This design was run with modified .lib files in place of the original ASAP7 PDK's. Gate delays, capacitances and power were changed (see the excerpt below), so these are not the results of the original ASAP7. The PDK's .lef, .gds and wire RC files are unchanged.

--- config.mk ---
export PLATFORM = asap7
export DESIGN_NAME = seg_scanner
export DESIGN_NICKNAME = d
export VERILOG_FILES = /design/src/rtl/seg_scanner.sv
export SDC_FILE = /design/constraint.sdc
export NUM_CORES = 1
export LEC_CHECK = 0
export ABC_CLOCK_PERIOD_IN_PS = 707
export BC_NLDM_LIB_FILES = /design/modified/asap7sc7p5t_AO_RVT_FF_nldm_211120.lib /design/modified/asap7sc7p5t_INVBUF_RVT_FF_nldm_220122.lib /design/modified/asap7sc7p5t_OA_RVT_FF_nldm_211120.lib /design/modified/asap7sc7p5t_SIMPLE_RVT_FF_nldm_211120.lib /design/modified/asap7sc7p5t_SEQ_RVT_FF_nldm_220123.lib
export BUFFER_PORTS_ARGS = -buffer_cell BUFx2_ASAP7_75t_R
export CELL_PAD_IN_SITES_DETAIL_PLACEMENT = 1
export CELL_PAD_IN_SITES_GLOBAL_PLACEMENT = 1
export CORE_MARGIN = 0.75
export CORE_UTILIZATION = 48
export CORNER = BC
export DETAILED_ROUTE_END_ITERATION = 12
export PLACE_DENSITY = 0.88
export SYNTH_ARGS = -nofsm -noshare
export SYNTH_HDL_FRONTEND = slang
export SYNTH_SLANG_ARGS = --single-unit
--- constraint.sdc ---
# times in ps, capacitances in fF
create_clock -name clk -period 707 [get_ports clk]
set_input_delay 106.05 -clock clk [delete_from_list [all_inputs] [get_ports clk]]
set_output_delay 106.05 -clock clk [all_outputs]
set_load 1 [all_outputs]
--- src/rtl/seg_scanner.sv ---
// seg_scanner: time-multiplexed driver for a six-digit seven-segment display.
// Latency: seg/an/frame_start are registered, one clk after the slot position they describe.
// Backpressure: none; the scan free-runs and freeze only holds the captured frame.
// Optional feature macro SCAN_BLANK_EN: blanks the first BLANK cycles of every slot.
module seg_scanner #(
  parameter int DIV   = 50000,
  parameter int BLANK = 1000
) (
  input  logic       clk,
  input  logic       reset,
  input  logic [6:0] d1,
  input  logic [6:0] d2,
  input  logic [6:0] d3,
  input  logic [6:0] d4,
  input  logic [6:0] d5,
  input  logic [6:0] d6,
  input  logic       freeze,
  output logic [6:0] seg,
  output logic [5:0] an,
  output logic       frame_start
);

  localparam int              CW      = $clog2(DIV);
  localparam logic [CW-1:0]   CNT_MAX = CW'(DIV - 1);

  // Reject parameter values the counters cannot honour.
  if (DIV < 4 || DIV > (1 << 20)) begin : g_bad_div
    $error("seg_scanner: DIV out of range");
  end
  if (BLANK < 1 || BLANK >= DIV) begin : g_bad_blank
    $error("seg_scanner: BLANK out of range");
  end

  logic [CW-1:0] cnt;
  logic [2:0]    idx;
  logic [6:0]    shadow [6];

  logic          cnt_wrap;
  logic          frame_first;
  logic          capture;
  logic [6:0]    pat;
  logic [5:0]    vis_an;

  assign cnt_wrap    = (cnt == CNT_MAX);
  assign frame_first = (idx == 3'd0) && (cnt == '0);
  // A frozen frame start keeps the old shadow for the whole next frame.
  assign capture     = frame_first && !freeze;
  assign vis_an      = ~(6'b000001 << idx);

  // Select the held pattern for the digit currently being scanned.
  always_comb begin
    pat = 7'h00;
    case (idx)
      3'd0:    pat = shadow[0];
      3'd1:    pat = shadow[1];
      3'd2:    pat = shadow[2];
      3'd3:    pat = shadow[3];
      3'd4:    pat = shadow[4];
      3'd5:    pat = shadow[5];
      default: pat = 7'h00;
    endcase
  end

`ifdef SCAN_BLANK_EN
  localparam logic [CW-1:0] BLANK_C = CW'(BLANK);
`endif

  // Slot/digit counters, frame capture and registered display drive.
  always_ff @(posedge clk) begin
    if (reset) begin
      cnt         <= '0;
      idx         <= 3'd0;
      for (int i = 0; i < 6; i++) shadow[i] <= 7'h00;
      seg         <= 7'h00;
      an          <= 6'b111111;
      frame_start <= 1'b0;
    end else begin
      cnt <= cnt_wrap ? '0 : cnt + 1'b1;
      if (cnt_wrap) idx <= (idx == 3'd5) ? 3'd0 : idx + 3'd1;

      // All six digits load on the same edge so a frame never mixes old and new data.
      if (capture) begin
        shadow[0] <= d1;
        shadow[1] <= d2;
        shadow[2] <= d3;
        shadow[3] <= d4;
        shadow[4] <= d5;
        shadow[5] <= d6;
      end

      frame_start <= frame_first;

`ifdef SCAN_BLANK_EN
      if (cnt < BLANK_C) begin
        an  <= 6'b111111;
        seg <= 7'h00;
      end else begin
        an  <= vis_an;
        seg <= capture ? d1 : pat;
      end
`else
      // Digit 0 on a capture edge bypasses the shadow so the fresh value shows at once.
      an  <= vis_an;
      seg <= capture ? d1 : pat;
`endif
    end
  end

endmodule

--- asap7_excerpts/config.mk ---
# Some lines of asap7/config.mk
# The design's config.mk overrides what is set with ?=.
export DONT_USE_CELLS          = *x1p*_ASAP7* *xp*_ASAP7*
export DONT_USE_CELLS          += SDF* ICG*
export IO_PLACER_H             ?= M4
export IO_PLACER_V             ?= M5
export PLACE_DENSITY ?= 0.60
export MIN_ROUTING_LAYER       ?= M2
export MIN_CLK_ROUTING_LAYER   ?= M4
export MAX_ROUTING_LAYER       ?= M7
--- asap7_excerpts/tech.lef ---
# Some lines of asap7/lef/asap7_tech_1x_201209.lef
LAYER M1
  TYPE ROUTING ;
  DIRECTION VERTICAL ;
  PITCH 0.036 ;
  WIDTH 0.018 ;
END M1
LAYER M2
  TYPE ROUTING ;
  DIRECTION HORIZONTAL ;
  WIDTH 0.018 ;
  PITCH 0.045 0.036 ;
END M2
LAYER M3
  TYPE ROUTING ;
  DIRECTION VERTICAL ;
  PITCH 0.036 ;
  WIDTH 0.018 ;
END M3
LAYER M4
  TYPE ROUTING ;
  DIRECTION HORIZONTAL ;
  PITCH 0.048 ;
  WIDTH 0.024 ;
END M4
LAYER M5
  TYPE ROUTING ;
  DIRECTION VERTICAL ;
  PITCH 0.048 ;
  WIDTH 0.024 ;
END M5
LAYER M6
  TYPE ROUTING ;
  DIRECTION HORIZONTAL ;
  PITCH 0.064 ;
  WIDTH 0.032 ;
END M6
LAYER M7
  TYPE ROUTING ;
  DIRECTION VERTICAL ;
  PITCH 0.064 ;
  WIDTH 0.032 ;
  TYPE ROUTING ;
  DIRECTION VERTICAL ;
END M7
# Some lines of asap7/lef/asap7sc7p5t_28_R_1x_220121a.lef
SITE asap7sc7p5t
  CLASS CORE ;
  SIZE 0.054 BY 0.270 ;
END asap7sc7p5t
--- asap7_excerpts/setRC.tcl ---
# Some lines of asap7/setRC.tcl
# kohm/um and fF/um, for estimates until the routed wires are extracted.
set_layer_rc -layer M2 -resistance 4.62311E-02 -capacitance 1.84542E-01
set_layer_rc -layer M3 -resistance 3.63251E-02 -capacitance 1.53955E-01
set_layer_rc -layer M4 -resistance 2.03083E-02 -capacitance 1.89434E-01
set_layer_rc -layer M5 -resistance 1.93005E-02 -capacitance 1.71593E-01
set_layer_rc -layer M6 -resistance 1.18619E-02 -capacitance 1.76146E-01
set_layer_rc -layer M7 -resistance 1.25311E-02 -capacitance 1.47030E-01
set_wire_rc -signal -resistance 3.23151E-02 -capacitance 1.73323E-01
set_wire_rc -clock -resistance 5.13971E-02 -capacitance 1.44549E-01
--- asap7_excerpts/modified/cells.lib ---
/* modified .lib: these are not the original PDK's values */
/* An excerpt, not the whole library; the values are the modified ones that the flow read. It holds,
   for a selection of cell families, the type with the most instances after synthesis (run 1). It
   also covers part of the worst setup path after synthesis (run 1). Delay tables are given for some
   arcs of that path, cut to the rows and columns near its slews and loads. Further tables are
   examples, with their first few index points only. All files have the units and conditions of the
   first. Everything else is left out. */
/* /design/modified/asap7sc7p5t_AO_RVT_FF_nldm_211120.lib (modified) */
library (asap7sc7p5t_AO_RVT_FF_nldm_211120) {
  delay_model : table_lookup;
  capacitive_load_unit (1,ff);
  leakage_power_unit : "1pW";
  time_unit : "1ps";
  voltage_unit : "1V";
  input_threshold_pct_fall : 50;
  input_threshold_pct_rise : 50;
  nom_voltage : 0.77;
  output_threshold_pct_fall : 50;
  output_threshold_pct_rise : 50;
  slew_lower_threshold_pct_fall : 10;
  slew_lower_threshold_pct_rise : 10;
  slew_upper_threshold_pct_fall : 90;
  slew_upper_threshold_pct_rise : 90;
  lu_table_template (delay_template_7x7_x1) {
    variable_1 : input_net_transition;
    variable_2 : total_output_net_capacitance;
  }
  power_lut_template (power_template_7x7_x1) {
    variable_1 : input_transition_time;
    variable_2 : total_output_net_capacitance;
  }
  cell (AO22x1_ASAP7_75t_R) {
    area : 0.13122;
    leakage_power () {
      value : 115.004;
    }
    pin (Y) {
      direction : output;
      function : "(A1 * A2) + (B1 * B2)";
      timing () {
        related_pin : "A1";
        timing_sense : positive_unate;
        timing_type : combinational;
        cell_rise (delay_template_7x7_x1) {
          index_1 ("5, 10, 20");
          index_2 ("0.72, 1.44, 2.88");
          values ( \
            "14.5254, 16.8481, 20.8561", \
            "15.4255, 17.7451, 21.753", \
            "17.126, 19.4566, 23.4703" \
          );
        }
      }
      internal_power () {
        related_pin : "B2";
        when : "(!A1 * !A2 * B1)";
        rise_power (power_template_7x7_x1) {
          index_1 ("5, 10, 20");
          index_2 ("0.72, 1.44");
          values ( \
            "0.0916412, 0.0953883", \
            "0.0885318, 0.0920605", \
            "0.0857773, 0.088137" \
          );
        }
      }
    }
    pin (A1) {
      direction : input;
      capacitance : 0.369458;
    }
    pin (A2) {
      direction : input;
      capacitance : 0.401473;
    }
    pin (B1) {
      direction : input;
      capacitance : 0.391143;
    }
    pin (B2) {
      direction : input;
      capacitance : 0.414855;
    }
  }
}
/* /design/modified/asap7sc7p5t_INVBUF_RVT_FF_nldm_220122.lib (modified) */
library (asap7sc7p5t_INVBUF_RVT_FF_nldm_211120) {
  lu_table_template (delay_template_7x7_x1) {
    variable_1 : input_net_transition;
    variable_2 : total_output_net_capacitance;
  }
  power_lut_template (power_template_7x7_x1) {
    variable_1 : input_transition_time;
    variable_2 : total_output_net_capacitance;
  }
  cell (BUFx2_ASAP7_75t_R) {
    area : 0.0729;
    leakage_power () {
      value : 94.8067;
    }
    pin (Y) {
      direction : output;
      function : "A";
    }
    pin (A) {
      direction : input;
      capacitance : 0.392389;
    }
  }
  cell (BUFx3_ASAP7_75t_R) {
    area : 0.08748;
    pin (Y) {
      direction : output;
      function : "A";
      timing () {
        related_pin : "A";
        timing_sense : positive_unate;
        timing_type : combinational;
        cell_fall (delay_template_7x7_x1) {
          index_1 ("5, 10");
          index_2 ("1.44, 2.88");
          values ( \
            "10.1055, 11.4421", \
            "11.445, 12.7827" \
          );
        }
      }
    }
    pin (A) {
      direction : input;
      capacitance : 0.471589;
    }
  }
  cell (INVx1_ASAP7_75t_R) {
    area : 0.04374;
    leakage_power () {
      value : 48.272;
    }
    pin (Y) {
      direction : output;
      function : "!A";
      timing () {
        related_pin : "A";
        timing_sense : negative_unate;
        timing_type : combinational;
        cell_rise (delay_template_7x7_x1) {
          index_1 ("5, 10");
          index_2 ("0.72, 1.44");
          values ( \
            "5.76583, 7.9582", \
            "7.40664, 9.8251" \
          );
        }
      }
      internal_power () {
        related_pin : "A";
        rise_power (power_template_7x7_x1) {
          index_1 ("5, 10");
          index_2 ("0.72, 1.44");
          values ( \
            "0.113963, 0.117372", \
            "0.109727, 0.111778" \
          );
        }
      }
    }
    pin (A) {
      direction : input;
      capacitance : 0.574321;
    }
  }
}
/* /design/modified/asap7sc7p5t_OA_RVT_FF_nldm_211120.lib (modified) */
library (asap7sc7p5t_OA_RVT_FF_nldm_211120) {
  lu_table_template (delay_template_7x7_x1) {
    variable_1 : input_net_transition;
    variable_2 : total_output_net_capacitance;
  }
  cell (OA21x2_ASAP7_75t_R) {
    area : 0.10206;
    leakage_power () {
      value : 209.556;
    }
    pin (Y) {
      direction : output;
      function : "(A1 * B) + (A2 * B)";
      timing () {
        related_pin : "A1";
        timing_sense : positive_unate;
        timing_type : combinational;
        cell_rise (delay_template_7x7_x1) {
          index_1 ("5, 10, 20");
          index_2 ("1.44, 2.88");
          values ( \
            "12.3085, 14.3", \
            "13.4586, 15.4506", \
            "15.6636, 17.6351" \
          );
        }
      }
    }
    pin (A1) {
      direction : input;
      capacitance : 0.488502;
    }
    pin (A2) {
      direction : input;
      capacitance : 0.512307;
    }
    pin (B) {
      direction : input;
      capacitance : 0.502694;
    }
  }
}
/* /design/modified/asap7sc7p5t_SIMPLE_RVT_FF_nldm_211120.lib (modified) */
library (asap7sc7p5t_SIMPLE_RVT_FF_nldm_250407) {
  lu_table_template (delay_template_7x7) {
    variable_1 : input_net_transition;
    variable_2 : total_output_net_capacitance;
  }
  cell (AND3x1_ASAP7_75t_R) {
    area : 0.08748;
    cell_leakage_power : 89.6304;
    leakage_power () {
      value : 89.6304;
    }
    pin (Y) {
      direction : output;
      function : "(A * B * C)";
      timing () {
        related_pin : "C";
        timing_sense : positive_unate;
        timing_type : combinational;
        cell_fall (delay_template_7x7) {
          index_1 ("5, 10");
          index_2 ("0.72, 1.44");
          values ( \
            "9.70828, 11.3688", \
            "11.1373, 12.7956" \
          );
        }
      }
    }
    pin (A) {
      direction : input;
      capacitance : 0.444259;
    }
    pin (B) {
      direction : input;
      capacitance : 0.416464;
    }
    pin (C) {
      direction : input;
      capacitance : 0.438884;
    }
  }
  cell (NAND2x1_ASAP7_75t_R) {
    area : 0.08748;
    cell_leakage_power : 89.818;
    leakage_power () {
      value : 89.818;
    }
    pin (Y) {
      direction : output;
      function : "(!A) + (!B)";
      timing () {
        related_pin : "A";
        timing_sense : negative_unate;
        timing_type : combinational;
        cell_rise (delay_template_7x7) {
          index_1 ("5, 10");
          index_2 ("0.72, 1.44, 2.88");
          values ( \
            "5.73866, 7.22033, 10.1005", \
            "6.95155, 8.44207, 11.3418" \
          );
        }
      }
    }
    pin (A) {
      direction : input;
      capacitance : 0.927923;
    }
    pin (B) {
      direction : input;
      capacitance : 0.929273;
    }
  }
  cell (NOR2x1_ASAP7_75t_R) {
    area : 0.08748;
    cell_leakage_power : 76.149;
    leakage_power () {
      value : 76.149;
    }
    pin (Y) {
      direction : output;
      function : "(!A * !B)";
      timing () {
        related_pin : "A";
        timing_sense : negative_unate;
        timing_type : combinational;
        cell_rise (delay_template_7x7) {
          index_1 ("5, 10");
          index_2 ("0.72, 1.44, 2.88");
          values ( \
            "7.82545, 10.0042, 14.2655", \
            "9.23107, 11.4793, 15.762" \
          );
        }
      }
    }
    pin (A) {
      direction : input;
      capacitance : 0.849763;
    }
    pin (B) {
      direction : input;
      capacitance : 0.861268;
    }
  }
  cell (OR3x1_ASAP7_75t_R) {
    area : 0.08748;
    cell_leakage_power : 171.824;
    leakage_power () {
      value : 171.824;
    }
    pin (Y) {
      direction : output;
      function : "(A) + (B) + (C)";
    }
    pin (A) {
      direction : input;
      capacitance : 0.496808;
    }
    pin (B) {
      direction : input;
      capacitance : 0.466022;
    }
    pin (C) {
      direction : input;
      capacitance : 0.491164;
    }
  }
  cell (OR5x1_ASAP7_75t_R) {
    area : 0.11664;
    pin (Y) {
      direction : output;
      function : "(A) + (B) + (C) + (D) + (E)";
      timing () {
        related_pin : "C";
        timing_sense : positive_unate;
        timing_type : combinational;
        cell_fall (delay_template_7x7) {
          index_1 ("20, 40");
          index_2 ("2.88, 5.76");
          values ( \
            "50.9986, 61.6194", \
            "55.1957, 65.8606" \
          );
        }
      }
      timing () {
        related_pin : "E";
        timing_sense : positive_unate;
        timing_type : combinational;
        cell_fall (delay_template_7x7) {
          index_1 ("20, 40");
          index_2 ("1.44, 2.88, 5.76");
          values ( \
            "46.21, 52.6541, 63.2564", \
            "49.2006, 55.6514, 66.2931" \
          );
        }
      }
    }
    pin (A) {
      direction : input;
      capacitance : 0.431178;
    }
    pin (B) {
      direction : input;
      capacitance : 0.397083;
    }
    pin (C) {
      direction : input;
      capacitance : 0.39556;
    }
    pin (D) {
      direction : input;
      capacitance : 0.395869;
    }
    pin (E) {
      direction : input;
      capacitance : 0.426853;
    }
  }
  cell (XOR2x2_ASAP7_75t_R) {
    area : 0.16038;
    cell_leakage_power : 223.962;
    leakage_power () {
      value : 223.962;
    }
    pin (Y) {
      direction : output;
      function : "(A * !B) + (!A * B)";
      timing () {
        related_pin : "A";
        timing_sense : non_unate;
        timing_type : combinational;
        cell_rise (delay_template_7x7) {
          index_1 ("5, 10, 20");
          index_2 ("1.44, 2.88, 5.76");
          values ( \
            "15.4908, 17.2245, 20.1757", \
            "16.4748, 18.2112, 21.1619", \
            "18.1861, 19.924, 22.8765" \
          );
        }
      }
    }
    pin (A) {
      direction : input;
      capacitance : 0.866369;
    }
    pin (B) {
      direction : input;
      capacitance : 0.941114;
    }
  }
}
/* /design/modified/asap7sc7p5t_SEQ_RVT_FF_nldm_220123.lib (modified) */
library (asap7sc7p5t_SEQ_RVT_FF_nldm_220123) {
  lu_table_template (delay_template_7x7) {
    variable_1 : input_net_transition;
    variable_2 : total_output_net_capacitance;
  }
  power_lut_template (passive_power_template_7x1) {
    variable_1 : input_transition_time;
  }
  cell (DFFHQNx1_ASAP7_75t_R) {
    area : 0.2916;
    leakage_power () {
      value : 304.41;
    }
    pin (QN) {
      direction : output;
      function : "IQN";
      timing () {
        related_pin : "CLK";
        timing_sense : non_unate;
        timing_type : rising_edge;
        cell_fall (delay_template_7x7) {
          index_1 ("5, 10");
          index_2 ("2.88, 5.76");
          values ( \
            "39.0716, 47.4", \
            "40.5093, 48.8368" \
          );
        }
      }
    }
    pin (CLK) {
      direction : input;
      capacitance : 0.344527;
      internal_power () {
        when : "(!D * !QN)";
        fall_power (passive_power_template_7x1) {
          index_1 ("5, 10, 20");
          values ( \
            "0.781034, 0.774729, 0.769118" \
          );
        }
      }
    }
    pin (D) {
      direction : input;
      capacitance : 0.410091;
    }
    ff (IQN,IQNN) {
      clocked_on : "CLK";
      next_state : "!D";
    }
  }
}
(results with the modified .lib)
Word level (Yosys, flattened, before mapping). Memories as Yosys holds them, arrays and structs flattened. Index checks and enable logic that the tools add are counted.

ROM bits: 0. Word-level logic and storage cells: 42. Memories: 1. Register bits after elaboration: 33. Output and inout bits: 14. Input bits: 45. Memory bits (writable): 42. Latch bits: 0.

Eq/ne operators: 6. Bitwise operators: 7. Multipliers: 0. $add $sub $neg: 2. Muxes and demuxes: 14. Shift operators: 1. Div/mod/pow operators: 0. $lt $le $gt $ge: 0. Reduce and logical (&&, ||, !) cells: 6.

Memories: shadow (words 6, width 7, read ports 6, clocked after memory_dff 0, wr ports 6, RTL line 36) `logic [6:0] shadow [6];`.

Operators with widths (number): 7-bit 2-to-1 mux (7); 7-bit one-hot mux with 6 select lines (1); 16-bit by 1-bit adder with 16-bit output, second input constant (1); 16-bit == test, second input constant (1); 16-bit zero test (1); 3-bit by 2-bit == test with 1-bit output, second input constant (2); 3-bit == test, second input constant (2); 6-bit inverter (1); 1-bit OR (6); 1-bit by 3-bit << shifter with 6-bit output, first input constant (1); 1-bit 2-to-1 mux (5); 3-bit by 1-bit adder with 3-bit output, second input constant (1); 3-bit by 1-bit == test with 1-bit output, second input constant (1); 3-bit zero test (1); 3-bit 2-to-1 mux (1); 1-bit logical AND (2); 2-bit OR reduction (1); 1-bit zero test (1).

Depth between registers and ports, before layout. Gate-level depths: netlist (run 1).

Word-level depth: 7. Mapped depth: 8. Mapped depth without buffers: 5.

Worst setup path before layout (run 1). OpenSTA, ideal clock, no wires.

Path type: reg2reg. Start: reg cnt[2]. End: reg cnt[15]. Data arrival time: 247.6 ps. Path buffers: 1. Clock period less this slack: 251.6 ps. Setup slack: 455.4 ps. Stages on the path, launching flop included: 7. Library setup time: 4.1 ps. Data required time: 702.9 ps. Path through: DFFHQNx1 -> OR5x1 -> OR5x1 -> OR5x1 -> OR3x1 -> AND3x1 -> BUFx3.

Word-level cells in the longest chain between the ends: 2. Elaborated cells on any way between the ends: 3. Those cells by class: add/sub: 1; eq/ne: 1; reduce/logical: 1.

RTL lines: start, declared (RTL line 34) `logic [CW-1:0] cnt;`; start signal, assigned (RTL line 78) `cnt <= cnt_wrap ? '0 : cnt + 1'b1;`; branches (longest 2 deep; another with 16-bit by 1-bit adder with 16-bit output).

Several ways; the timed one is not identified. A chain may end at the register's enable or synchronous reset.

Use of the excerpt's cells after synthesis (run 1).
Instances and area: DFFHQNx1 (number 75, total area 21.870 um^2); INVx1 (number 61, total area 2.668 um^2); AO22x1 (number 50, total area 6.561 um^2); BUFx2 (number 34, total area 2.479 um^2); AND3x1 (number 26, total area 2.274 um^2); NAND2x1 (number 17, total area 1.487 um^2); NOR2x1 (number 10, total area 0.875 um^2); OA21x2 (number 7, total area 0.714 um^2); OR3x1 (number 7, total area 0.612 um^2); OR5x1 (number 4, total area 0.467 um^2); BUFx3 (number 3, total area 0.262 um^2); XOR2x2 (number 2, total area 0.321 um^2); types not in the excerpt (15) (number 61, total area 6.313 um^2); total (number 357, total area 46.904 um^2).

Worst setup path after synthesis (run 1), arc by arc. OpenSTA, ideal clock, no wires.

Path type: reg2reg. Launch clock arrival: 0.0 ps.

Arcs: DFFHQNx1 (arc CLK -> QN, transitions rise -> fall, input slew 0.0 ps, fanout 6, load 3.30 fF, cell delay 38.8 ps); OR5x1 (arc C -> Y, transitions fall -> fall, input slew 25.1 ps, fanout 6, load 3.17 fF, cell delay 53.1 ps); OR5x1 (arc E -> Y, transitions fall -> fall, input slew 30.1 ps, fanout 6, load 3.17 fF, cell delay 55.2 ps); OR5x1 (arc E -> Y, transitions fall -> fall, input slew 30.1 ps, fanout 4, load 2.69 fF, cell delay 53.3 ps); OR3x1 (arc C -> Y, transitions fall -> fall, input slew 27.1 ps, fanout 1, load 0.43 fF, cell delay 27.8 ps); AND3x1 (arc C -> Y, transitions fall -> fall, input slew 9.3 ps, fanout 1, load 0.47 fF, cell delay 10.4 ps); BUFx3 (arc A -> Y, transitions fall -> fall, input slew 4.3 ps, fanout 1, load 0.41 fF, cell delay 9.0 ps).

Data arrival time: 247.6 ps. Data required time: 702.9 ps. Setup slack: 455.4 ps.

(results with the modified .lib)
==> results.yml, run 1 <==
drt:
  vias_per_cell: 6.80
  dr.pass1.iters: 3
  routedLengthm2_um: 345
  drc_errors: 0
  wl_per_cell_um: 1.90
  drt-total-wl_um: 884
  vias: 3161
  m3_length_um: 421
  dr.first_iter.drc_count: 88
  wl_m4_um: 82
  postRouteAntennaNets: 0
logic_synthesis:
  ys_types: 27
  syn_area_per_cell_sq_um: 0.131
  yosysSeqAreaShare: 0.466
  synthCells: 357
  yosys_warnings: 1
  synth-seq-cells: 75
  mappedNetlistNets: 402
  syn-cell-area_sq_um: 46.9
setup_path:
  path_delay_family: "simple AND/OR/NAND/NOR gates"
  slowest_delay_ps: 79
  cp-end-kind: "flip-flop"
  path_class: "reg2reg"
  cp_max_fo: 49
  cp_slowest_cell: "DFFHQNx1"
  worstPathArrival_ps: 310
  worst-path-buf-inv: 0
  worstSetupStartpointType: "flip-flop"
  crit_chain: "AND2x2 -> AND5x1 -> AND3x1 -> NOR2x1 -> AO22x1"
  required_ps: 740
floorplan:
  die_h_um: 11.4
  core_sq_um: 95.5
  die_x_um: 11.4
  num_rows: 36
  start_util: 0.491
  pin_count: 59
  die-area_sq_um: 130
placed_design:
  gp_congestion: 0.541
  portBuffers: 58
  dpl.hpwl_um: 648
  place_inst: 450
  pre_cts_ws_ps: 431
final_layout:
  final_cells: 465
  antenna_cells: 0
  final_common_cell: "DFFHQNx1"
  area_delta_synth_final_pct: 11.4
  layout-drive-gt1-share: 0.254
  final_util: 0.547
  mostFrequentLayoutCells: "DFFHQNx1 (75), BUFx2 (67), INVx1 (61)"
  final_nets: 434
clocking:
  cts_buffers: 9
  clockRootBuffer: "BUFx2"
  h-tree-depth: 3
  cts_sinks: 75
  hold_buffers: 0
  insertion_delay_ps: 34
  cts_tree: "built"
  cts_setup_buffers: 0
  ctsResizeCount: 0
  cts.clk_slew.worst_paths_ps: 18
  cts_max_path_buffers: 2
global_route:
  grtUsageTotal: 0.0900
  grt_max_degree: 50
  grt_pass1_wl_um: 1450
  grt.overflow.total: 0
  grt_pass1_vias: 3120
power:
  p_per_area_nw_per_um2: 6200
  vdd_ir_drop_max_mv: 1.91
  power_leakage_nw: 52.0
  design_power_total_mw: 0.324
timing:
  hold_viol_final: 0
  worstMarginPinSlew_ps: 196
  finalMaxSlewViolations: 0
  grt_setup_unrepaired: "no"
  min_period_over_period: 0.392
  clock.fmax_mhz: 3610
  slew_headroom: 0.388
  setup_ws_ps: 430
  setup_violations: 0
  min_period_ps: 277
  fin_setup_tns_ps: 0
  clock_skew_ps: 3.52
status:
  status: "completed"
run:
  drv_cap: 0
hold_path:
  hp-class: "reg2reg"
[metrics by stage]
step,instance area (sq um),hold slack (ps)
final,52.3,40.4
after global routing,52.3,41.5
after CTS,52.3,40.1
after detailed placement,50.5,39.6
after global placement,50.5,39.2
after floorplan,46.9,38.5
[final cells by class]
cell class	count	area, sq um
flip-flops and latches	75	21.9
multi-input cells	184	19.6
inverters	61	2.67
repair buffers	58	4.23
clock buffers	13	1.65
clock inverters	2	0.131
fillers	658	43.3
well taps	72	2.10
[Yosys cell counts (all sizes together)]
master / instances / area [sq um]
INV: 61 / 2.67
NAND2: 17 / 1.49
AOI21: 2 / 0.233
AND3: 26 / 2.27
OAI22: 4 / 0.583
AO22: 50 / 6.56
AND5: 2 / 0.233
AO21: 14 / 1.22
XOR2: 2 / 0.321
OAI21: 3 / 0.350
OA21: 7 / 0.714
OR5: 4 / 0.467
OR3: 9 / 0.816
AND2: 6 / 0.525
OA211: 2 / 0.233
NOR2: 10 / 0.875
OR4: 7 / 0.744
DFFHQN: 75 / 21.9
OR2: 6 / 0.525
NOR3: 1 / 0.160
AO32: 2 / 0.233
AND4: 9 / 0.919
BUF: 37 / 2.74
AO221: 1 / 0.146
[logic make-up (layout without fill, tap and decap cells)]
| family | count (synthesis) | in the layout | share of synthesized area |
|---|---|---|---|
| AOI/OAI and AO/OA | 85 | 85 | 0.219 |
| xor gates and xnor gates | 2 | 2 | 0.00684 |
| buffers and inverters | 98 | 134 | 0.115 |
| DFF | 75 | 75 | 0.466 |
| and+or+nand+nor | 97 | 97 | 0.192 |
[worst register-to-register path: stages, from the launching register on]
cell and delay, ps:
DFFHQNx1 79, AND2x2 29, AND5x1 26, AND3x1 16, NOR2x1 68, AO22x1 59
[sequential cells by signal, summed over array words and instances (netlist names)]
| register | count |
|---|---|
| shadow | 42 |
| seg | 7 |
| idx | 3 |
| frame_start | 1 |
| an | 6 |
| cnt | 16 |
[final timing paths]
check / endpoint / slack (ps) / startpoint / cells past startpoint
hold / removal: cnt[4] / 40 / cnt[4] / 2
setup / recovery: shadow[2][1] / 430 / idx[1] / 5
setup reg to reg: shadow[2][1] / 430 / idx[1] / 5
hold reg to reg: cnt[4] / 40 / cnt[4] / 2
[per-layer routing]
| metal | track usage | share of wire |
|---|---|---|
| M2 | 0.198 | 0.39 |
| M3 | 0.177 | 0.48 |
| M4 | 0.0339 | 0.093 |
| M5 | 0.0308 | 0.040 |
| M6 | 0 | 0 |
| M7 | 0 | 0 |
[power breakdown]
part	internal [mW]	switching [mW]	total, mW
clock	0.0678	0.0422	0.110
combinational	0.0149	0.0117	0.0266
sequential	0.184	0.00407	0.188
Note: power is estimated with default switching activity, not from simulation.
==> run 2: changes to the inputs <==
==> config.mk (replaced) <==
export PLATFORM = asap7
export DESIGN_NAME = seg_scanner
export DESIGN_NICKNAME = d
export VERILOG_FILES = /design/src/rtl/seg_scanner.sv
export SDC_FILE = /design/constraint.sdc
export NUM_CORES = 1
export LEC_CHECK = 0
export ABC_CLOCK_PERIOD_IN_PS = 265
export BC_NLDM_LIB_FILES = /design/modified/asap7sc7p5t_AO_RVT_FF_nldm_211120.lib /design/modified/asap7sc7p5t_INVBUF_RVT_FF_nldm_220122.lib /design/modified/asap7sc7p5t_OA_RVT_FF_nldm_211120.lib /design/modified/asap7sc7p5t_SIMPLE_RVT_FF_nldm_211120.lib /design/modified/asap7sc7p5t_SEQ_RVT_FF_nldm_220123.lib
export BUFFER_PORTS_ARGS = -buffer_cell BUFx2_ASAP7_75t_R
export CELL_PAD_IN_SITES_DETAIL_PLACEMENT = 1
export CELL_PAD_IN_SITES_GLOBAL_PLACEMENT = 1
export CORE_MARGIN = 0.75
export CORE_UTILIZATION = 45
export CORNER = BC
export DETAILED_ROUTE_END_ITERATION = 12
export PLACE_DENSITY = 0.83
export SYNTH_ARGS = -nofsm -noshare
export SYNTH_HDL_FRONTEND = slang
export SYNTH_SLANG_ARGS = --single-unit
==> constraint.sdc (replaced) <==
# times in ps, capacitances in fF
create_clock -name clk -period 265 [get_ports clk]
set_input_delay 39.75 -clock clk [delete_from_list [all_inputs] [get_ports clk]]
set_output_delay 39.75 -clock clk [all_outputs]
set_load 1 [all_outputs]
(results with the modified .lib)
==> run 2 against run 1 <==
Compared with the run above: worst setup slack worse by 400 ps; sequential power grew to 2.7 times the previous value; critical path depth stayed put; count of clock-buffer cells in the layout is 1 higher; via count is 0.63% lower; global-route usage is 0.66 points lower; combinational power grew to 2.7 times the previous value; fmax is 20% higher; wire length is 0.57% lower; utilization is 2.9 points lower; flip-flop and latch count stayed put.
==> results.yml, run 2 (synthesized netlist as in run 1, its figures left out) <==
status:
  status: "completed"
floorplan:
  core_sq_um: 101
  die-area_sq_um: 137
  pin_count: 59
  die_x_um: 11.7
  die_h_um: 11.7
  start_util: 0.462
  num_rows: 37
final_layout:
  largest_register_ffs: 42
  antenna_cells: 0
  top_regs: "shadow (42), cnt (16), seg (7)"
  layout-drive-gt1-share: 0.273
  final_common_cell: "DFFHQNx1"
  final_nets: 443
  area_delta_synth_final_pct: 12.1
  mostFrequentLayoutCells: "DFFHQNx1 (75), BUFx2 (71), INVx1 (61)"
  largest_register: "shadow"
  final_util: 0.519
timing:
  slew_headroom: 0.768
  finalMaxSlewViolations: 0
  clock.fmax_mhz: 4350
  setup_ws_ps: 34.9
  hold_viol_final: 0
  setup_violations: 0
  min_period_ps: 230
  clock_skew_ps: 2.35
  grt_setup_unrepaired: "no"
  fin_setup_tns_ps: 0
  worstMarginPinSlew_ps: 74.4
  min_period_over_period: 0.868
setup_path:
  path_class: "reg2reg"
  crit_chain: "OR5x1 -> OR5x1 -> OR5x1 -> OR3x1 -> AND3x1"
  worstPathArrival_ps: 262
  cp_max_fo: 7
  cp-end-kind: "flip-flop"
  crit_top_cell: "OR5x1"
  required_ps: 297
  cp_slowest_cell: "OR5x1"
  worstSetupStartpointType: "flip-flop"
  slowest_delay_ps: 53
clocking:
  insertion_delay_ps: 35
  clockRootBuffer: "BUFx2"
  cts_setup_buffers: 0
  ctsResizeCount: 0
  h-tree-depth: 3
  cts_buffers: 9
  cts_sinks: 75
  cts_tree: "built"
  cts_max_path_buffers: 2
  hold_buffers: 0
  cts.clk_slew.worst_paths_ps: 17
power:
  clock_power_share: 0.264
  power_leakage_nw: 52.5
  design_power_total_mw: 0.780
  power_frac_seq: 0.642
  switching_power_mw: 0.147
  combPwrFrac: 0.094
  p_sw_frac: 0.189
  vdd_ir_drop_max_mv: 4.56
  p_per_area_nw_per_um2: 14800
  p_int_mw: 0.633
placed_design:
  pre_cts_ws_ps: 36.0
  dpl.hpwl_um: 648
  gp_congestion: 0.537
  portBuffers: 58
global_route:
  grt_pass1_vias: 3114
  grt.overflow.total: 0
  grtUsageTotal: 0.0834
  grt_pass1_wl_um: 1430
  grt_max_degree: 28
drt:
  dr.first_iter.drc_count: 79
  wl_per_cell_um: 1.84
  vias_per_cell: 6.58
  drc_errors: 0
  dr.pass1.iters: 4
  vias: 3141
  postRouteAntennaNets: 0
  drt-total-wl_um: 879
hold_path:
  hp-class: "in2reg"
run:
  drv_cap: 0
==> run 2: per-stage QoR <==
stage                     std cells  hold WS (ps)  instance area (sq um)
after floorplan                 357          38.5                   46.9
after global placement          461          39.1                   51.3
after detailed placement        461          39.1                   51.3
after CTS                       477          12.5                   52.6
after global routing            477          10.5                   52.6
final                           477          14.0                   52.6
==> run 2: layout make-up <==
cell class	count	area [sq um]
repair buffers	67	5.02
well taps	74	2.16
inverters	61	2.67
clock buffers	14	1.12
fillers	701	48.8
flip-flops and latches	75	21.9
multi-input cells	184	19.6
clock inverters	2	0.131
==> run 2: power by group through the flow <==
stage	Sequential [mW]	Combinational, mW	Clock (mW)
detailed placement	0.517	0.0733	0
floorplan	0.514	0.0520	0
CTS	0.501	0.0738	0.210
global placement	0.516	0.0728	0
finish	0.501	0.0730	0.206
global route	0.502	0.0781	0.223
==> run 2: metal layers <==
metal / part of all wire / vias up / GRT usage / routed length [um]
M1: - / 1291 / - / -
M2: 0.41 / 1637 / 0.191 / 360
M3: 0.45 / 169 / 0.149 / 394
M4: 0.093 / 44 / 0.0388 / 82
M5: 0.047 / 0 / 0.0329 / 41
M6: 0 / 0 / 0 / 0
M7: 0 / - / 0 / 0
==> run 2: worst max-delay path: cells and delay by family, from the launching register on <==
kind / cells / cell delay [ps]
simple gates: 5 / 181
flops: 1 / 47
==> run 2: path summary, 6_finish.rpt <==
kind,end,slack [ps],cells past startpoint,start
setup / recovery,cnt[15],35,5,cnt[1]
hold / removal,shadow[4][2],14,2,d5[2]
setup reg to reg,cnt[15],35,5,cnt[1]
hold reg to reg,cnt[4],40,2,cnt[4]
==> run 3: changes to the inputs <==
--- a/config.mk
+++ b/config.mk
@@ -15,6 +15,7 @@
 export CORNER = BC
 export DETAILED_ROUTE_END_ITERATION = 12
 export PLACE_DENSITY = 0.83
+export RECOVER_POWER = 25
 export SYNTH_ARGS = -nofsm -noshare
 export SYNTH_HDL_FRONTEND = slang
 export SYNTH_SLANG_ARGS = --single-unit
(results with the modified .lib)
==> run 3 against run 2 <==
Compared with the run above: hold slack lost 0.15 ps; register-to-register slack is essentially flat; combinational power is essentially flat; clock skew grew 0.14 ps; worst setup slack lost 1.0 ps; wire length grew 0.68%; first-iteration DRC count shrank 14%; cell count is the same; critical path depth is the same; sequential power is essentially flat; fmax shrank 0.45%; sequential share of layout area is essentially flat; largest power group unchanged.
==> results.yml, run 3 (synthesized netlist as in run 1, its figures left out) <==
clocking:
  cts_setup_buffers: 0
  hold_buffers: 0
  ctsResizeCount: 0
  cts_sinks: 75
  h-tree-depth: 3
  cts_max_path_buffers: 2
  cts.clk_slew.worst_paths_ps: 17
  cts_buffers: 9
  clockRootBuffer: "BUFx2"
  cts_tree: "built"
  insertion_delay_ps: 35
floorplan:
  core_sq_um: 101
  pin_count: 59
  start_util: 0.462
  die_x_um: 11.7
  die_h_um: 11.7
  num_rows: 37
  die-area_sq_um: 137
drt:
  vias_per_cell: 6.58
  vias: 3140
  dr.first_iter.drc_count: 68
  routedLengthm2_um: 374
  drc_errors: 0
  wl_per_cell_um: 1.86
  dr.pass1.iters: 2
  drt-total-wl_um: 885
  m3_length_um: 399
  wl_m4_um: 69
  postRouteAntennaNets: 0
hold_path:
  hp-class: "in2reg"
  hold_start: "d5[2]"
  holdPathEnd: "shadow[4][2]"
  holdPathStages: 2
global_route:
  grt_max_degree: 28
  grt_pass1_wl_um: 1430
  grt.overflow.total: 0
  grt_pass1_vias: 3114
  grtUsageTotal: 0.0834
timing:
  clock_skew_ps: 2.49
  min_period_ps: 231
  finalMaxSlewViolations: 0
  setup_violations: 0
  fin_setup_tns_ps: 0
  slew_headroom: 0.765
  hold_viol_final: 0
  worstMarginPinSlew_ps: 75.3
  grt_setup_unrepaired: "no"
  min_period_over_period: 0.872
  timing.hold.ws_ps: 13.9
  clock.fmax_mhz: 4330
final_layout:
  largest_register: "shadow"
  area_delta_synth_final_pct: 12.1
  multi_input_area_sq_um: 19.6
  final_util: 0.518
  top_regs: "shadow (42), cnt (16), seg (7)"
  final_nets: 443
  final_cells: 477
  final_common_cell: "DFFHQNx1"
  mostFrequentLayoutCells: "DFFHQNx1 (75), BUFx2 (73), INVx1 (61)"
  final_area_sq_um: 52.6
  fill_cells: 703
  layout-drive-gt1-share: 0.273
  largest_register_ffs: 42
  seq_area_sq_um: 21.9
  antenna_cells: 0
placed_design:
  dpl.hpwl_um: 648
  place_inst: 461
  portBuffers: 58
  gp_congestion: 0.537
  postPlaceCellArea_sq_um: 51.3
status:
  status: "completed"
power:
  power_frac_seq: 0.642
  power_leakage_nw: 52.4
  p_sw_frac: 0.189
  switching_power_mw: 0.147
  combPwrFrac: 0.094
  clock_power_share: 0.264
  p_per_area_nw_per_um2: 14800
  vdd_ir_drop_max_mv: 4.58
  p_int_mw: 0.633
setup_path:
  cp_slowest_cell: "OR5x1"
  reg2regPathDepth: 5
  cp_max_fo: 8
  crit_top_cell: "OR5x1"
  required_ps: 297
  reg2reg_setup_slack_ps: 34
  worstPathArrival_ps: 263
  cp-end-kind: "flip-flop"
  timing.rr.end: "cnt[15]"
  crit_chain: "OR5x1 -> OR5x1 -> OR5x1 -> OR3x1 -> AND3x1"
  reg2reg_from: "cnt[0]"
  worstSetupStartpointType: "flip-flop"
  slowest_delay_ps: 53
  path_class: "reg2reg"
run:
  drv_cap: 0
==> run 3: worst max path at each step <==
stage	start	to	slack [ps]	depth (start not counted)
after detailed placement	cnt[0]	cnt[15]	36	5
after floorplan	cnt[2]	cnt[15]	13	6
final	cnt[0]	cnt[15]	34	5
after CTS	cnt[1]	cnt[15]	35	5
after global routing	cnt[1]	cnt[15]	27	5
after global placement	cnt[0]	cnt[15]	39	5
==> run 3: per-layer routing <==
layer / track usage / share of wire / vias up
M1: - / - / 1291
M7: 0 / 0 / -
M5: 0.0329 / 0.046 / 0
M3: 0.149 / 0.45 / 127
M6: 0 / 0 / 0
M4: 0.0388 / 0.078 / 46
M2: 0.191 / 0.42 / 1676
==> run 3: critical path: cells and delay by family (launching register included) <==
family           cells  cell delay (ps)
AND/OR/NAND/NOR      5              179
flip-flops           1               48
==> run 3: area by class of cell <==
type | count | area share
repair buffers | 67 | 0.0949
well taps | 74 | 0.0411
inverters | 61 | 0.0508
multi-input cells | 184 | 0.373
flip-flops and latches | 75 | 0.416
clock buffers | 14 | 0.0214
clock inverters | 2 | 0.00250
==> run 3: power groups by stage <==
stage / Clock (mW) / Sequential, mW / Combinational [mW]
floorplan: 0 / 0.514 / 0.0520
global placement: 0 / 0.516 / 0.0728
detailed placement: 0 / 0.517 / 0.0733
CTS: 0.210 / 0.501 / 0.0738
global route: 0.223 / 0.502 / 0.0781
finish: 0.206 / 0.501 / 0.0731
==> run 3: per-stage QoR <==
stage,setup slack [ps],power [mW]
5_1_grt,26.6,0.802
3_5_place_dp,36.0,0.590
3_3_place_gp,39.2,0.589
6_report,33.9,0.780
4_1_cts,34.7,0.785
2_1_floorplan,13.4,0.566
